==> src/rtl/text_console_writer.sv <==
// text_console_writer: byte-stream terminal front end for the VGA text
// generator. Decodes an ASCII stream into {attr, char} writes on the CPU port
// of the character RAM, tracks the cursor, and scrolls/clears the screen.
module text_console_writer #(
  parameter int         N_COL          = 80,
  parameter int         N_ROW          = 30,
  parameter logic [7:0] DEFAULT_ATTR   = 8'h0F,
  parameter bit         CLEAR_ON_RESET = 1'b1,
  parameter bit         VBLANK_ONLY    = 1'b0
) (
  input  logic        cpu_clk,
  input  logic        rst_n,
  input  logic [7:0]  s_data,
  input  logic [7:0]  s_attr,
  input  logic        s_valid,
  output logic        s_ready,
  input  logic        vBlank,
  output logic [15:0] ram_addr,
  output logic        ram_we,
  output logic        ram_oe,
  output logic [15:0] ram_wdata,
  input  logic [15:0] ram_rdata,
  output logic [6:0]  cursor_col,
  output logic [4:0]  cursor_row,
  output logic        busy
);

  localparam logic [2:0] IDLE      = 3'd0;
  localparam logic [2:0] WRITE     = 3'd1;
  localparam logic [2:0] SCROLL_RD = 3'd2;
  localparam logic [2:0] SCROLL_WR = 3'd3;
  localparam logic [2:0] CLEAR     = 3'd4;
  localparam logic [2:0] RESET_STATE = CLEAR_ON_RESET ? CLEAR : IDLE;

  localparam logic [15:0] LAST_CELL = 16'(N_COL * N_ROW - 1);
  localparam logic [15:0] LAST_COPY = 16'((N_ROW - 1) * N_COL - 1);
  localparam logic [15:0] ROW_SPAN  = 16'(N_COL);
  localparam logic [6:0]  LAST_COL  = 7'(N_COL - 1);
  localparam logic [4:0]  LAST_ROW  = 5'(N_ROW - 1);
  localparam logic [15:0] BLANK     = {DEFAULT_ATTR, 8'h20};

  logic [2:0]  state, state_next;
  logic [15:0] idx, idx_next;
  logic [6:0]  col, col_next;
  logic [4:0]  row, row_next;
  logic [15:0] pend_addr, pend_addr_next;
  logic [15:0] pend_data, pend_data_next;
  logic        scroll_pend, scroll_pend_next;
  logic        we_q, oe_q, copy_q;
  logic        we_next, oe_next, copy_next;
  logic [15:0] addr_q, addr_next;
  logic [15:0] wdata_q, wdata_next;
  logic        vb_meta, vb_sync;
  logic        active, allowed, go;
  logic [15:0] cur_addr;

  // An access is "active" during the cycle its strobe is on the RAM port.
  assign active   = we_q | oe_q;
  assign allowed  = !VBLANK_ONLY || vb_sync;
  assign cur_addr = 16'(row) * ROW_SPAN + 16'(col);

  // Two-flop synchronizer for the generator's vertical blank.
  always_ff @(posedge cpu_clk or negedge rst_n) begin
    if (!rst_n) begin
      vb_meta <= 1'b0;
      vb_sync <= 1'b0;
    end else begin
      vb_meta <= vBlank;
      vb_sync <= vb_meta;
    end
  end

  // Byte decode, cursor update and sequencing of write/scroll/clear passes.
  always_comb begin
    state_next       = state;
    idx_next         = idx;
    col_next         = col;
    row_next         = row;
    pend_addr_next   = pend_addr;
    pend_data_next   = pend_data;
    scroll_pend_next = scroll_pend;
    case (state)
      IDLE: begin
        if (s_valid) begin
          if (s_data >= 8'h20) begin
            pend_addr_next   = cur_addr;
            pend_data_next   = {s_attr, s_data};
            scroll_pend_next = 1'b0;
            state_next       = WRITE;
            if (col == LAST_COL) begin
              col_next = 7'd0;
              if (row == LAST_ROW) scroll_pend_next = 1'b1;
              else                 row_next = row + 5'd1;
            end else begin
              col_next = col + 7'd1;
            end
          end else begin
            case (s_data)
              8'h0D: col_next = 7'd0;
              8'h0A: begin
                if (row == LAST_ROW) begin
                  state_next = SCROLL_RD;
                  idx_next   = 16'd0;
                end else begin
                  row_next = row + 5'd1;
                end
              end
              8'h08: begin
                if (col != 7'd0) begin
                  col_next         = col - 7'd1;
                  pend_addr_next   = cur_addr - 16'd1;
                  pend_data_next   = BLANK;
                  scroll_pend_next = 1'b0;
                  state_next       = WRITE;
                end
              end
              8'h0C: begin
                col_next   = 7'd0;
                row_next   = 5'd0;
                state_next = CLEAR;
                idx_next   = 16'd0;
              end
              default: ;
            endcase
          end
        end
      end
      WRITE: begin
        if (active) begin
          scroll_pend_next = 1'b0;
          if (scroll_pend) begin
            state_next = SCROLL_RD;
            idx_next   = 16'd0;
          end else begin
            state_next = IDLE;
          end
        end
      end
      SCROLL_RD: begin
        // Read data is only valid for one cycle, so the write must follow
        // immediately; if stalled, stay here and read again later.
        if (active && allowed) state_next = SCROLL_WR;
      end
      SCROLL_WR: begin
        if (active) begin
          idx_next   = idx + 16'd1;
          state_next = (idx == LAST_COPY) ? CLEAR : SCROLL_RD;
        end else begin
          state_next = SCROLL_RD;
        end
      end
      CLEAR: begin
        if (active) begin
          if (idx == LAST_CELL) state_next = IDLE;
          else                  idx_next   = idx + 16'd1;
        end
      end
      default: state_next = IDLE;
    endcase
  end

  // Next-cycle RAM strobes/address/data, derived from where the FSM goes.
  always_comb begin
    go         = allowed && (state_next != IDLE);
    we_next    = go && (state_next == WRITE || state_next == SCROLL_WR ||
                        state_next == CLEAR);
    oe_next    = go && (state_next == SCROLL_RD);
    copy_next  = go && (state_next == SCROLL_WR);
    addr_next  = addr_q;
    wdata_next = wdata_q;
    case (state_next)
      WRITE: begin
        addr_next  = pend_addr_next;
        wdata_next = pend_data_next;
      end
      SCROLL_RD: addr_next = idx_next + ROW_SPAN;
      SCROLL_WR: addr_next = idx_next;
      CLEAR: begin
        addr_next  = idx_next;
        wdata_next = BLANK;
      end
      default: ;
    endcase
  end

  // State, cursor and registered RAM-port outputs.
  always_ff @(posedge cpu_clk or negedge rst_n) begin
    if (!rst_n) begin
      state       <= RESET_STATE;
      idx         <= 16'd0;
      col         <= 7'd0;
      row         <= 5'd0;
      pend_addr   <= 16'd0;
      pend_data   <= 16'd0;
      scroll_pend <= 1'b0;
      we_q        <= 1'b0;
      oe_q        <= 1'b0;
      copy_q      <= 1'b0;
      addr_q      <= 16'd0;
      wdata_q     <= 16'd0;
    end else begin
      state       <= state_next;
      idx         <= idx_next;
      col         <= col_next;
      row         <= row_next;
      pend_addr   <= pend_addr_next;
      pend_data   <= pend_data_next;
      scroll_pend <= scroll_pend_next;
      we_q        <= we_next;
      oe_q        <= oe_next;
      copy_q      <= copy_next;
      addr_q      <= addr_next;
      wdata_q     <= wdata_next;
    end
  end

  // During a copy write the word read last cycle goes straight back into the RAM.
  assign ram_wdata  = copy_q ? ram_rdata : wdata_q;
  assign ram_addr   = addr_q;
  assign ram_we     = we_q;
  assign ram_oe     = oe_q;
  assign s_ready    = (state == IDLE);
  assign busy       = (state != IDLE);
  assign cursor_col = col;
  assign cursor_row = row;

endmodule

==> config.mk <==
export PLATFORM = ihp-sg13g2
export DESIGN_NAME = text_console_writer
export DESIGN_NICKNAME = d
export VERILOG_FILES = /design/src/rtl/text_console_writer.sv
export SDC_FILE = /design/constraint.sdc
export NUM_CORES = 1
export LEC_CHECK = 0
export ABC_AREA = 0
export BUFFER_PORTS_ARGS = -buffer_cell sg13g2_buf_2
export CAP_MARGIN = 10
export CORE_MARGIN = 20
export CORE_UTILIZATION = 45
export CTS_CLUSTER_DIAMETER = 60
export CTS_CLUSTER_SIZE = 4
export DETAILED_ROUTE_END_ITERATION = 8
export MAX_ROUTING_LAYER = Metal4
export PLACE_DENSITY_LB_ADDON = 0.3
export SETUP_SLACK_MARGIN = 0.02
export SYNTH_ARGS = -nofsm -noshare
export SYNTH_HDL_FRONTEND = slang
export SYNTH_SLANG_ARGS = --single-unit
==> constraint.sdc <==
create_clock -name cpu_clk -period 1.7 [get_ports cpu_clk]
set_input_delay 0.17 -clock cpu_clk [delete_from_list [all_inputs] [get_ports cpu_clk]]
set_output_delay 0.17 -clock cpu_clk [all_outputs]
set_load 0.01 [all_outputs]
# Yosys cells after proc, flatten, opt, wreduce, memory -nomap -nowiden
# Index checks and enable logic that the tools add are counted.
# classes
n_eq_ne	22
n_addsub	7
bitwise_logic	1
div	0
n_shift	0
mul	1
reduce_logical	19
muxes	52
order_cmp	1
# ops
cell	n
$mux W16	19
$pmux W16 S2	2
$pmux W16 S4	1
$pmux W16 S3	1
$eq A16 B12 Y1 const B	2
$eq A8 B4 Y1 const B	4
$mux W3	10
$mux W7	3
$add A16 B1 Y16 const B	1
$add A16 B7 Y16 const B	1
$mux W5	3
$pmux W3 S5	1
$reduce_bool A3 Y1	5
$pmux W7 S2	1
$sub A13 B1 Y14 const B	1
$add A12 B7 Y13	1
$eq A3 B2 Y1 const B	4
$pmux W5 S2	1
$pmux W3 S3	1
$ge A8 B6 Y1 const B	1
$mul A5 B3 Y8 const B	1
$reduce_and A4 Y1	2
$add A7 B1 Y7 const B	1
$eq A7 B7 Y1 const B	1
20 further kinds	35
# word_totals
memories	0
latch_bits	0
ram_bits	0
in_bits	36
regBits	99
rom_bits	0
out_inout_bits	48

# Depth between registers and ports, before layout
# Gate-level depths: netlist of the first run.
# logic_depth
word_depth	10
ltp_mapped	14
ltp_nobuf	10

# Worst setup path after synthesis of the first run
# Ideal clock, no wire load.
# synth_path
kind	reg2reg
start	register col[0], in the netlist cursor_col[0]
end	register addr_q[10], in the netlist ram_addr[10]
stages_incl_launch_ff	14
setup_ps	126
t_arrival_ps	1611
t_required_ps	1574
setup_slack_ps	-36
cell_sequence	dfrbpq_1 > buf_2 > nor4_2 > nand2_2 > a21oi_2 > o21ai_1 > buf_4 > or2_1 > buf_2 > or3_1 > buf_2 > and3_1 > a221oi_1 > o21ai_1
# synth_via
elab_chain_len	9
word_cells_on_any_way	20
cone_classes	2 x add/sub; 4 x eq/ne; 11 x mux; 3 x reduce/logical
# synth_lines
element	line	text
start, declared	44	logic [6:0] col, col_next;
start signal, assigned	204	col <= col_next;
$reduce_bool A7 Y1 (*)	109	if (col != 7'd0) begin
$mux W3 (*)	109	
$pmux W3 S3 (*)	98	case (s_data)
$mux W3 (*)	85	if (s_data >= 8'h20) begin
$mux W3 (*)	84	if (s_valid) begin
$pmux W3 S5 (*)	82	case (state)
via state_next[0]	42	logic [2:0] state, state_next;
$eq A3 B2 Y1 / $eq A3 B3 Y1 (equally long branches)	171	case (state_next)
$reduce_or A2 Y1 (no line)	n/a	
$pmux W16 S3 / $reduce_bool A3 Y1 (equally long branches)	n/a	
end signal, assigned	212	addr_q <= addr_next;
end, declared	51	logic [15:0] addr_q, addr_next;
# The timed path passes the listed nets; every way through them passes the cells marked *.
# A chain may end at the register's enable or synchronous reset.

# Worst setup path after layout of the first run
# layout_path
start	register oe_q, in the netlist ram_oe
end	register addr_q[13], in the netlist ram_addr[13]
# layout_via
word_cells_on_any_way	18
cone_classes	1 x add/sub; 4 x eq/ne; 10 x mux; 1 x bitwise; 2 x reduce/logical
# layout_rtl
element	line	text
start, declared	49	logic we_q, oe_q, copy_q;
start signal, assigned	210	oe_q <= oe_next;
$or A1 B1 Y1 (*)	58	assign active = we_q | oe_q;
$mux W16, on equally long branches	153, 129, 145	
$pmux W16 S4 (*)	82	
via idx_next[11]	43	logic [15:0] idx, idx_next;
$add A16 B7 Y16 (*)	176	SCROLL_RD: addr_next = idx_next + ROW_SPAN;
$pmux W16 S3 (*)	171	
# Marked as above.

==> results of run 1 <==
==> per-stage QoR <==
stage,cell area (um^2),setup TNS (ps),hold slack [ps]
6_report,14840,-825.9,73.92
5_1_grt,14840,-2628,55.70
3_5_place_dp,13300,-3814,269.7
4_1_cts,14440,-363.0,47.06
3_3_place_gp,13300,-3079,268.2
2_1_floorplan,11390,0,254.5
==> registers in the layout (all words and copies together), names as in the netlist, 3 cells and up <==
signal,flops
ram_addr,16
idx,16
pend_addr,16
cursor_row,5
wdata_q,16
cursor_col,7
state,3
pend_data,16
==> final cells by class <==
class	count	area, um^2
fillers	1302	9705
multi-input cells	550	5773
flip-flops and latches	99	4875
repair buffers	358	3052
clock buffers	19	763.9
inverters	54	308.4
clock inverters	13	70.76
==> cells by family after synthesis <==
group,synth area share [%]
xor gates and xnor gates,2.940
DFF,42.70
and+or+nand+nor,25.74
muxes,4.969
AOI/OAI and AO/OA,15.71
buffers and inverters,7.940
==> worst max-delay path, cell delays in order (launching register included) <==
cell	delay (ps)
dfrbpq_2	190
o21ai_1	180
buf_2	140
or3_2	130
buf_1	80
o21ai_1	90
and3_1	100
a21oi_2	90
nand4_1	140
buf_2	130
buf_2	100
or3_1	150
a22oi_1	80
a22oi_1	90
==> repair_timing <==
action,CTS,global route
gates cloned,0,0
resized for setup,25,54
endpoints found under the hold margin,0,0
setup buffers,24,26
setup endpoints to repair,34,46
pin swaps,28,43
==> worst max-delay path by stage <==
stage | endpoint | slack (ps) | cells after the start
floorplan | ram_addr[15] | 20 | 13
global placement | ram_addr[15] | -230 | 14
detailed placement | ram_addr[15] | -260 | 14
CTS | ram_addr[9] | -60 | 12
global route | ram_addr[12] | -230 | 13
finish | ram_addr[13] | -130 | 13
==> synthesized netlist by cell type (15+ instances only) <==
| master | n | share of area (%) |
|---|---|---|
| a21oi_1 | 46 | 3.7 |
| a221oi_1 | 16 | 2.0 |
| a22oi_1 | 35 | 3.3 |
| and2_1 | 22 | 1.8 |
| buf_1 | 45 | 2.9 |
| buf_2 | 23 | 1.8 |
| dfrbpq_1 | 99 | 43 |
| inv_1 | 54 | 2.6 |
| mux2_1 | 29 | 4.6 |
| nand2_1 | 64 | 4.1 |
| nand3_1 | 29 | 2.3 |
| nand4_1 | 18 | 1.7 |
| nor2_1 | 75 | 4.8 |
| nor3_1 | 25 | 2.0 |
| o21ai_1 | 62 | 5.0 |
| xnor2_1 | 15 | 1.9 |
==> power by group through the flow <==
stage	combinational, W	sequential, W	clock, W
after floorplan	0.00227	0.00443	0
after global placement	0.00349	0.00449	0
after detailed placement	0.00358	0.00451	0
after CTS	0.00370	0.00449	0.00219
after global routing	0.00426	0.00457	0.00228
final	0.00387	0.00451	0.00216
==> routing by layer <==
layer	share of wire, %	wire [um]	GRT usage [%]	vias to the layer above
Metal2	49	12940	21.03	3052
Metal5	0	0	-	-
Metal3	46	12140	14.60	251
Metal4	4.9	1283	0.1810	0
Metal1	-	-	-	3396
==> results.md, run 1 <==
* Count of input and output buffers at about 80
* Critical path fanouts, max at 5
* Clk Latency, worst-skew pair at approximately 300 ps
* Post-synthesis instance total at around 780
* Vias post-DR at between 6000 and 7000
* Crit path DAT at roughly 2000 ps
* Standby leakage power at 703.1 nW
* TritonCTS clock tree: built
* Cell depth of the worst hold path at 3
* Critical Path End Type: flop
* Sum of net half-perimeters after detailed placement at slightly above 20 mm
* End point of the most critical hold path: pend_data[11]
* Number of placement rows at slightly above 40
* Commonest cells after routing, fill and taps aside: 213 x buf_1, 131 x buf_2, 85 x dfrbpq_1, 69 x nor2_1, 63 x inv_1
* Worst-case reg-to-reg path depth at 13
* Minimum clock period at approximately 1800 ps
* Post-layout total power at 0.01054 W
* Final cell count without fillers at between 1000 and 1500
* Post-layout nets at between 1000 and 1500
* Worst slew slack as a fraction of its limit at between 80% and 90%
* Sequential group share of total power at between 40 and 50%
* Clock Tree Root: buf_8
* Type of the worst setup path: flop to flop
* Number of well taps at 0
* Setup Skew at roughly 3.8 ps
* CTS max path bufs at 2
* Sequential share of the synthesized area at between 40% and 50%
* Pre-CTS setup slack at -262.6 ps
* Number of max-slew violations in the final report at 0
* Die width at between 150 and 200 um
* DRT Wirelength at between 20 and 30 mm
* Aggregate global-route resource usage at between 10% and 20%
* Detailed router's first-iteration violation count at 455
* Number of clock sinks seen by CTS at around 100
* Hold violation total from the final report at 0
* Power dissipated by switching net loads at 0.003086 W
* Reg2Reg Launch Point: ram_oe
* Combinational Power Share at between 30% and 40%
* Maximum vdd ir drop at 8.253 mV
* Number of iterations in the first detailed-routing pass at 4
* Setup repair after global routing missed its margin: true
* Fin crit share at 107.8%
* Fraction of layout cells with a size suffix above 1 at approximately 20%
* First-pass GRT wire length at between 40 and 50 mm
* DRT antenna net count at 0
* Cell Pwr Density at 710.2 nW/um^2
* Max-fanout violation count at 1
* Via count of the first global-routing pass at approximately 6700
* Post-synth cell types at 33
* Drt via density at between 6 and 7
* Most common cell after layout, fill and taps aside: buf_1
* Measured slew at the worst slew-check pin at about 290 ps
* Switch share at about 30%
* Syn nets at approximately 810
* Number of antenna violations at the first check in global routing at 0
* Hold bufs inserted after CTS at 0
* Share of the core filled with cells at about three fifths
* Clock-pin transition on the worst setup and hold timing paths at roughly 30 ps
* Maxcap violations at 0
* Final worst setup slack at -132.7 ps
* Area of the die at about 40000 um^2
* Relative contribution of the clock network to total power at slightly above 20%
* Startpoint of the most critical setup path: ram_oe
* Internal Power at roughly 0.0075 W
* # setup viols final at 12
* Startpoint class of the critical path: flop
* Total global routing overflow at 0
* Largest net degree at the start of global routing at 17
* RD Place Congestion at about 0.74
* H-tree depth reported by CTS at 4
* #FFs+latches synth at 99
* Mapped cell area at 11360 um^2
* Number of buffers created by CTS at 17
* Ys flop type: dfrbpq_1
* Die height at ~200 um
* Remaining DRCs at 0
* Cell Count Post-Placement at approximately 1000
* I/O pin count at 84
* Endpoint of the most critical register-to-register path: ram_addr[13]
* Average detailed-routed wire length per instance at 24.11 um
* Violations in the final reports: fanout limit, setup timing
* Fmax at about 550 MHz
* Worst hold path startpoint: s_attr[3]
* Crit path required time at ~1900 ps
* Outcome: finished, violations left
* Min-Delay Path Class: input port to flop
* Area growth syn-to-layout at 30.69%
* CORE AREA at between 20000 and 25000 um^2
* Total number of yosys warnings at 1
* Syn Area/Cell at 14.64 um^2
* Reg-to-reg slack, setup at -130 ps
* Starting Density at a little under half
* Ant. Diodes at 0
Power figures use the tool's default switching activity.
==> run 2: changes to the inputs <==
--- a/config.mk
+++ b/config.mk
@@ -5,7 +5,7 @@
 export SDC_FILE = /design/constraint.sdc
 export NUM_CORES = 1
 export LEC_CHECK = 0
-export ABC_AREA = 0
+export ABC_AREA = 1
 export BUFFER_PORTS_ARGS = -buffer_cell sg13g2_buf_2
 export CAP_MARGIN = 10
 export CORE_MARGIN = 20
==> run 2 against run 1 <==
  * The flow still finishes with violations (fanout limit, setup timing)
  * Core utilization up 2.7 points
  * Via count shrank 13%
  * First-iteration DRC count is 41% lower
  * Sequential cell count stayed put
  * Critical path type unchanged
==> results.md, run 2 <==
* Power dissipated by switching net loads at around 0.0035 W
* Drt via density at between 5 and 6
* Clock Tree Root: buf_8
* Number of well taps at 0
* Total global routing overflow at 0
* RD Place Congestion at approximately 0.62
* Min-Delay Path Class: input port to flop
* Crit path DAT at around 2000 ps
* Final worst setup slack at -118.8 ps
* Number of antenna violations at the first check in global routing at 0
* Top cell type's share of synthesized area at 46.64%
* Startpoint class of the critical path: flop
* Critical path fanouts, max at 3
* Reg2Reg Launch Point: cursor_col[0]
* Number of buffers created by CTS at 17
* Number of iterations in the first detailed-routing pass at 5
* Wire length on Metal2 at roughly 13 mm
* Number of placement rows at 39
* Sum of net half-perimeters after detailed placement at around 18 mm
* Type of the worst setup path: flop to flop
* TritonCTS clock tree: built
* Fraction of layout cells with a size suffix above 1 at between 20 and 25%
* Worst hold path startpoint: s_attr[6]
* Aggregate global-route resource usage at 11.51%
* Measured slew at the worst slew-check pin at approximately 240 ps
* DRT Wirelength at approximately 23 mm
* Cell Pwr Density at 816.9 nW/um^2
* Violations in the final reports: fanout limit, setup timing
* I/O pin count at 84
* Combinational Power Share at roughly two fifths
* Clock-pin transition on the worst setup and hold timing paths at about 30 ps
* Leading cell types by total area after synthesis: dfrbpq_1 47%, nand2_1 9.8%, o21ai_1 7.9%, inv_1 6.0%, nor2_1 3.6%
* Endpoint of the most critical register-to-register path: ram_addr[10]
* Ant. Diodes at 0
* Leading area contributor after synthesis: dfrbpq_1
* # setup viols final at 22
* Remaining DRCs at 0
* Post-synth cell types at 33
* Sequential group share of total power at around 40%
* Average detailed-routed wire length per instance at between 20 and 25 um
* Pre-CTS setup slack at -218.5 ps
* Internal Power at about 0.008 W
* Post-synthesis instance total at 750
* Clk Latency, worst-skew pair at about 300 ps
* Relative contribution of the clock network to total power at a little under a fifth
* CORE AREA at around 22000 um^2
* Syn Area/Cell at between 10 and 15 um^2
* Largest net degree at the start of global routing at 17
* Via count of the first global-routing pass at around 6000
* Outcome: finished, violations left
* Maxcap violations at 0
* H-tree depth reported by CTS at 4
* Area of the die at 36870 um^2
* Filler cell count at roughly 1200
* Sequential share of the synthesized area at 46.64%
* Die width at between 150 and 200 um
* Standby leakage power at 605.3 nW
* Hold bufs inserted after CTS at 0
* Ys flop type: dfrbpq_1
* Syn nets at around 790
* DRT antenna net count at 0
* Crit path required time at between 1500 and 2000 ps
* Fmax at between 500 and 600 MHz
* Cell depth of the worst hold path at 3
* Share of the core filled with cells at 63.21%
* First-pass GRT wire length at about 36 mm
* Synth cell count leaders: 141 x nand2_1, 114 x inv_1, 99 x dfrbpq_1
* Reg-to-reg slack, setup at -120 ps
* Minimum clock period at 1819 ps
* Switch share at a little under a third
* Standard cell area after detailed placement at around 13000 um^2
* Post-layout nets at 1123
* Number of clock sinks seen by CTS at slightly below 100
* Detail Route Metal4 WL at 641 um
* Count of input and output buffers at just over 80
* Total number of yosys warnings at 1
* End point of the most critical hold path: pend_data[14]
* Most common cell in the synthesized netlist: nand2_1
* Critical Path End Type: flop
* Starting Density at a little under half
* Vias post-DR at about 6000
* Max-fanout violation count at 1
* Mapped cell area at between 10000 and 15000 um^2
* Die height at about 190 um
* Fin crit share at 107.0%
* Area growth syn-to-layout at 35.90%
* Number of max-slew violations in the final report at 0
* Detailed router's first-iteration violation count at 270
* Maximum vdd ir drop at ~34 mV
* Sum of Metal3 wire segment lengths after detailed routing at about 9.4 mm
* #FFs+latches synth at a little under 100
* Final design instance area without fill at 14130 um^2
* Top Layer Used: Metal4
* Worst slew slack as a fraction of its limit at 90.23%
* Worst-case reg-to-reg path depth at 22
* Most common cell after layout, fill and taps aside: buf_1
* Setup Skew at between 3 and 4 ps
* Hold violation total from the final report at 0
* CTS max path bufs at 2
* Commonest cells after routing, fill and taps aside: 234 x buf_1, 128 x nand2_1, 116 x inv_1, 94 x buf_2, 91 x o21ai_1
* Setup repair after global routing missed its margin: true
## run 2: what timing repair did
action | 4_1_cts | 5_1_grt
setup buffers | 25 | 20
gates cloned | 0 | 0
pin swaps | 31 | 27
endpoints found under the setup margin | 38 | 52
resized for setup | 30 | 60
## run 2: power by group through the flow
stage / clock, W / combinational [W] / sequential [W]
5_1_grt: 0.00230 / 0.00527 / 0.00468
3_5_place_dp: 0 / 0.00414 / 0.00464
4_1_cts: 0.00220 / 0.00433 / 0.00462
6_report: 0.00218 / 0.00475 / 0.00462
3_3_place_gp: 0 / 0.00410 / 0.00462
2_1_floorplan: 0 / 0.00242 / 0.00464
## run 2: logic make-up after synthesis
group	after synthesis	synth area share, %
buffers and inverters	150	9.177
xor gates and xnor gates	26	3.629
DFF	99	46.64
and+or+nand+nor	309	25.00
muxes	1	0.1745
AOI/OAI and AO/OA	165	15.38
## run 2: how the worst max path moves through the flow
stage                  startpoint      endpoint  slack, ps
floorplan           cursor_col[1]  ram_addr[10]        -90
global placement        s_data[4]   ram_addr[8]       -190
detailed placement      s_data[4]   ram_addr[0]       -220
CTS                        idx[1]  ram_addr[14]        -80
global route        cursor_col[0]  ram_addr[10]       -270
finish              cursor_col[0]  ram_addr[10]       -120
## run 2: metal layers
layer	vias up	GRT usage (%)
Metal1	3179	-
Metal2	2551	21.48
Metal3	108	12.65
Metal4	0	0.06112
Metal5	-	-
## run 2: cell type report
class                           count  area, um^2  area share [%]
Sequential cell                    99        4870           34.45
Multi-Input combinational cell    501        4752           33.62
Timing Repair Buffer              346        2961           20.95
Clock buffer                       19       763.9           5.404
Inverter                          122       716.7           5.071
Clock inverter                     13       70.76          0.5006
## run 2: critical path: stages (launching register included)
cell and delay [ps]:
dfrbpq_2 180, nor2_2 70, inv_2 30, nor2_2 60, inv_2 30, nor2_2 90, nand2_2 70, nor2_2 70
nand2_2 60, nand2_2 60, nor2_2 40, nor2_2 70, nand2b_2 70, nor2_2 90, inv_2 50, nor2_2 110
nand3_1 120, nand2b_2 150, nor2_2 70, inv_2 60, nor2_2 60, nor2_1 40, a21oi_1 60
## run 2: metrics by stage
step                      hold WS (ps)  total power (W)  TNS (ps)  std cells
after floorplan                  255.9         0.007064    -274.7        750
after global placement           266.2         0.008720     -4002       1029
after detailed placement         268.7         0.008773     -4874       1029
after CTS                        41.99          0.01115    -469.2       1085
after global routing             58.85          0.01224     -5249       1100
final                            67.24          0.01155    -821.4       1100
==> run 3: changes to the inputs <==
--- a/config.mk
+++ b/config.mk
@@ -19,3 +19,4 @@
 export SYNTH_ARGS = -nofsm -noshare
 export SYNTH_HDL_FRONTEND = slang
 export SYNTH_SLANG_ARGS = --single-unit
+export TNS_END_PERCENT = 10
==> run 3 against run 2 <==
  * The flow still finishes with violations (fanout limit, setup timing)
  * Clock skew grew 2.5 ps
  * Cell count grew 1.8%
  * Critical path depth shrank 5
  * Worst setup slack lost 17 ps
  * Die area is the same
  * Via count grew 0.51%
  * Sequential power is essentially flat
  * Global-route usage grew 0.20 points
  * Sequential share of layout area shrank 0.10 points
  * Routed wire length shrank 0.34%
  * Critical endpoint is now ram_addr[15]
  * Largest power group is now sequential cells
==> results.md, run 3 (synthesis gave the netlist of run 2 again) <==
* Fin crit share at 108.0%
* Hold violation total from the final report at 0
* Maxcap violations at 0
* Via count of the first global-routing pass at between 5000 and 6000
* Remaining DRCs at 0
* Cell Pwr Density at around 800 nW/um^2
* Crit path required time at about 1900 ps
* Drt via density at 5.239
* Min-Delay Path Class: input port to flop
* Number of well taps at 0
* Critical path fanouts, max at 4
* Cell at the slowest stage of the critical path: dfrbpq_2
* DRT antenna net count at 0
* Sequential group share of total power at between 40% and 50%
* Number of buffers created by CTS at 17
* Number of iterations in the first detailed-routing pass at 4
* Final sum of negative setup slack at -2161 ps
* Clock-pin transition on the worst setup and hold timing paths at approximately 30 ps
* Crit path DAT at 2020 ps
* Measured slew at the worst slew-check pin at around 240 ps
* Worst-path cell chain: inv_4, nor3_2, nand2_2, nor2_2, nand3_1, nor2_2, nand2_2, buf_1, a22oi_1, nand2_1, nor2_2, nand3_1, nor2b_2, nand3_1, inv_1, a21oi_1, a21oi_2
* Startpoint class of the critical path: flop
* Hold bufs inserted after CTS at 0
* Number of placement rows at 39
* DRT Wirelength at roughly 23 mm
* Minimum clock period at between 1500 and 2000 ps
* Final cell count without fillers at 1120
* Number of clock sinks seen by CTS at 99
* Post-layout nets at between 1000 and 1500
* Critical Path End Type: flop
* Pre-CTS setup slack at -206.3 ps
* Vias post-DR at 5868
* Outcome: finished, violations left
* Clock Tree Root: buf_8
* Fin Hold WS at ~64 ps
* CTS max path bufs at 2
* Detail Route Metal4 WL at between 600 and 700 um
* Setup repair after global routing missed its margin: true
* CORE AREA at 22360 um^2
* Switch share at 30.66%
* Power dissipated by switching net loads at roughly 0.0035 W
* Max-fanout violation count at 1
* Final worst setup slack at -136.0 ps
* Cell Count Post-Placement at ~1100
* Ant. Diodes at 0
* Die width at between 150 and 200 um
* Average detailed-routed wire length per instance at around 20 um
* Number of antenna violations at the first check in global routing at 0
* Setup Skew at between 5 and 6 ps
* Type of the worst setup path: flop to flop
* Violations in the final reports: fanout limit, setup timing
* Clk Latency, worst-skew pair at approximately 300 ps
* Worst slew slack as a fraction of its limit at approximately nine tenths
* Number of buffer and inverter instances along the worst setup path at 3
* # setup viols final at 29
* Count of input and output buffers at 82
* Commonest cells after routing, fill and taps aside: 245 x buf_1, 132 x nand2_1, 120 x inv_1, 109 x buf_2, 92 x dfrbpq_1
* Critical Path Max Stage Delay at around 200 ps
* Number of max-slew violations in the final report at 0
* I/O pin count at 84
* Wire length on Metal2 at around 13 mm
* Aggregate global-route resource usage at roughly an eighth
* Die height at slightly below 200 um
* Cell class contributing the biggest share of worst-path delay: simple AND/OR/NAND/NOR gates
* Detailed router's first-iteration violation count at 329
* Standby leakage power at approximately 600 nW
* Filler cell count at 1201
* Total global routing overflow at 0
* H-tree depth reported by CTS at 4
* TritonCTS clock tree: built
* First-pass GRT wire length at 35.81 mm
* RD Place Congestion at 0.6136
* Maximum vdd ir drop at between 20 and 30 mV
* Sum of net half-perimeters after detailed placement at about 18 mm
* Relative contribution of the clock network to total power at a little under a fifth
* Area of the die at 36870 um^2
* Starting Density at a little under half
* Sum of Metal3 wire segment lengths after detailed routing at between 9 and 10 mm
* Internal Power at 0.007861 W
* Area growth syn-to-layout at 36.11%
* Largest net degree at the start of global routing at 17
* Fraction of layout cells with a size suffix above 1 at a little over a fifth
* Fmax at roughly 540 MHz
* Most common cell after layout, fill and taps aside: buf_1
* Combinational Power Share at approximately two fifths
-- run 3: cell count changes in the layout (fill, tap and decap cells not counted), moves of 3 or more --
cell	previous run	this run
buf_1	234	245
buf_2	94	109
buf_4	10	3
buf_8	9	12
dfrbpq_1	88	92
dfrbpq_2	11	7
inv_1	116	120
nand2_1	128	132
nand2_2	28	24
-- run 3: metal layers --
| metal | track usage [%] | part of all wire (%) |
|---|---|---|
| Metal4 | 0.1711 | 2.8 |
| Metal5 | - | 0 |
| Metal2 | 21.48 | 56 |
| Metal3 | 13.08 | 42 |
-- run 3: worst register-to-register path: stages, from the launching register on --
cell and delay, ps:
dfrbpq_2 200, inv_4 30, nor3_2 100, nand2_2 70
nor2_2 60, nand3_1 160, nor2_2 100, nand2_2 70
buf_1 80, a22oi_1 100, nand2_1 80, nor2_2 70
nand3_1 100, nor2b_2 120, nand3_1 140, inv_1 60
a21oi_1 90, a21oi_2 80
-- run 3: power groups by stage --
stage / logic, W / registers [W] / clock network, W
2_1_floorplan: 0.00238 / 0.00464 / 0
3_3_place_gp: 0.00412 / 0.00462 / 0
3_5_place_dp: 0.00417 / 0.00463 / 0
4_1_cts: 0.00446 / 0.00462 / 0.00218
5_1_grt: 0.00507 / 0.00468 / 0.00227
6_report: 0.00457 / 0.00462 / 0.00215
-- run 3: layout make-up --
cell class / count / area, um^2 / share of cell area [%]
inverter: 122 / 694.9 / 4.909
sequential: 99 / 4863 / 34.35
multi-input combinational: 501 / 4708 / 33.26
clock buffer: 17 / 749.3 / 5.294
clock inverter: 13 / 70.76 / 0.4999
timing repair buffer: 368 / 3070 / 21.69
-- run 3: path summary, 6_finish.rpt --
kind                                from       endpoint  slack (ps)  depth (start not counted)
max                               idx[1]   ram_addr[15]        -140                         17
min                            s_attr[0]   pend_data[8]          60                          3
max reg2reg                       idx[1]   ram_addr[15]        -140                         17
min reg2reg                pend_addr[14]  pend_addr[14]         280                          1
max in group asynchronous          rst_n   pend_addr[4]        1030                          3
min in group asynchronous          rst_n         idx[7]         120                          1
-- run 3: through the flow --
stage	cell area, um^2	util [%]	total power, W
3_5_place_dp	12730	56.95	0.008801
4_1_cts	13920	62.27	0.01126
6_report	14160	63.31	0.01134
3_3_place_gp	12730	56.95	0.008741
2_1_floorplan	10400	-	0.007017
5_1_grt	14160	63.31	0.01202
-- run 3: what timing repair did --
| item | 4_1_cts | 5_1_grt |
|---|---|---|
| setup endpoints to repair | 45 | 53 |
| setup buffers | 33 | 14 |
| pin swaps | 29 | 23 |
| resized for setup | 45 | 32 |
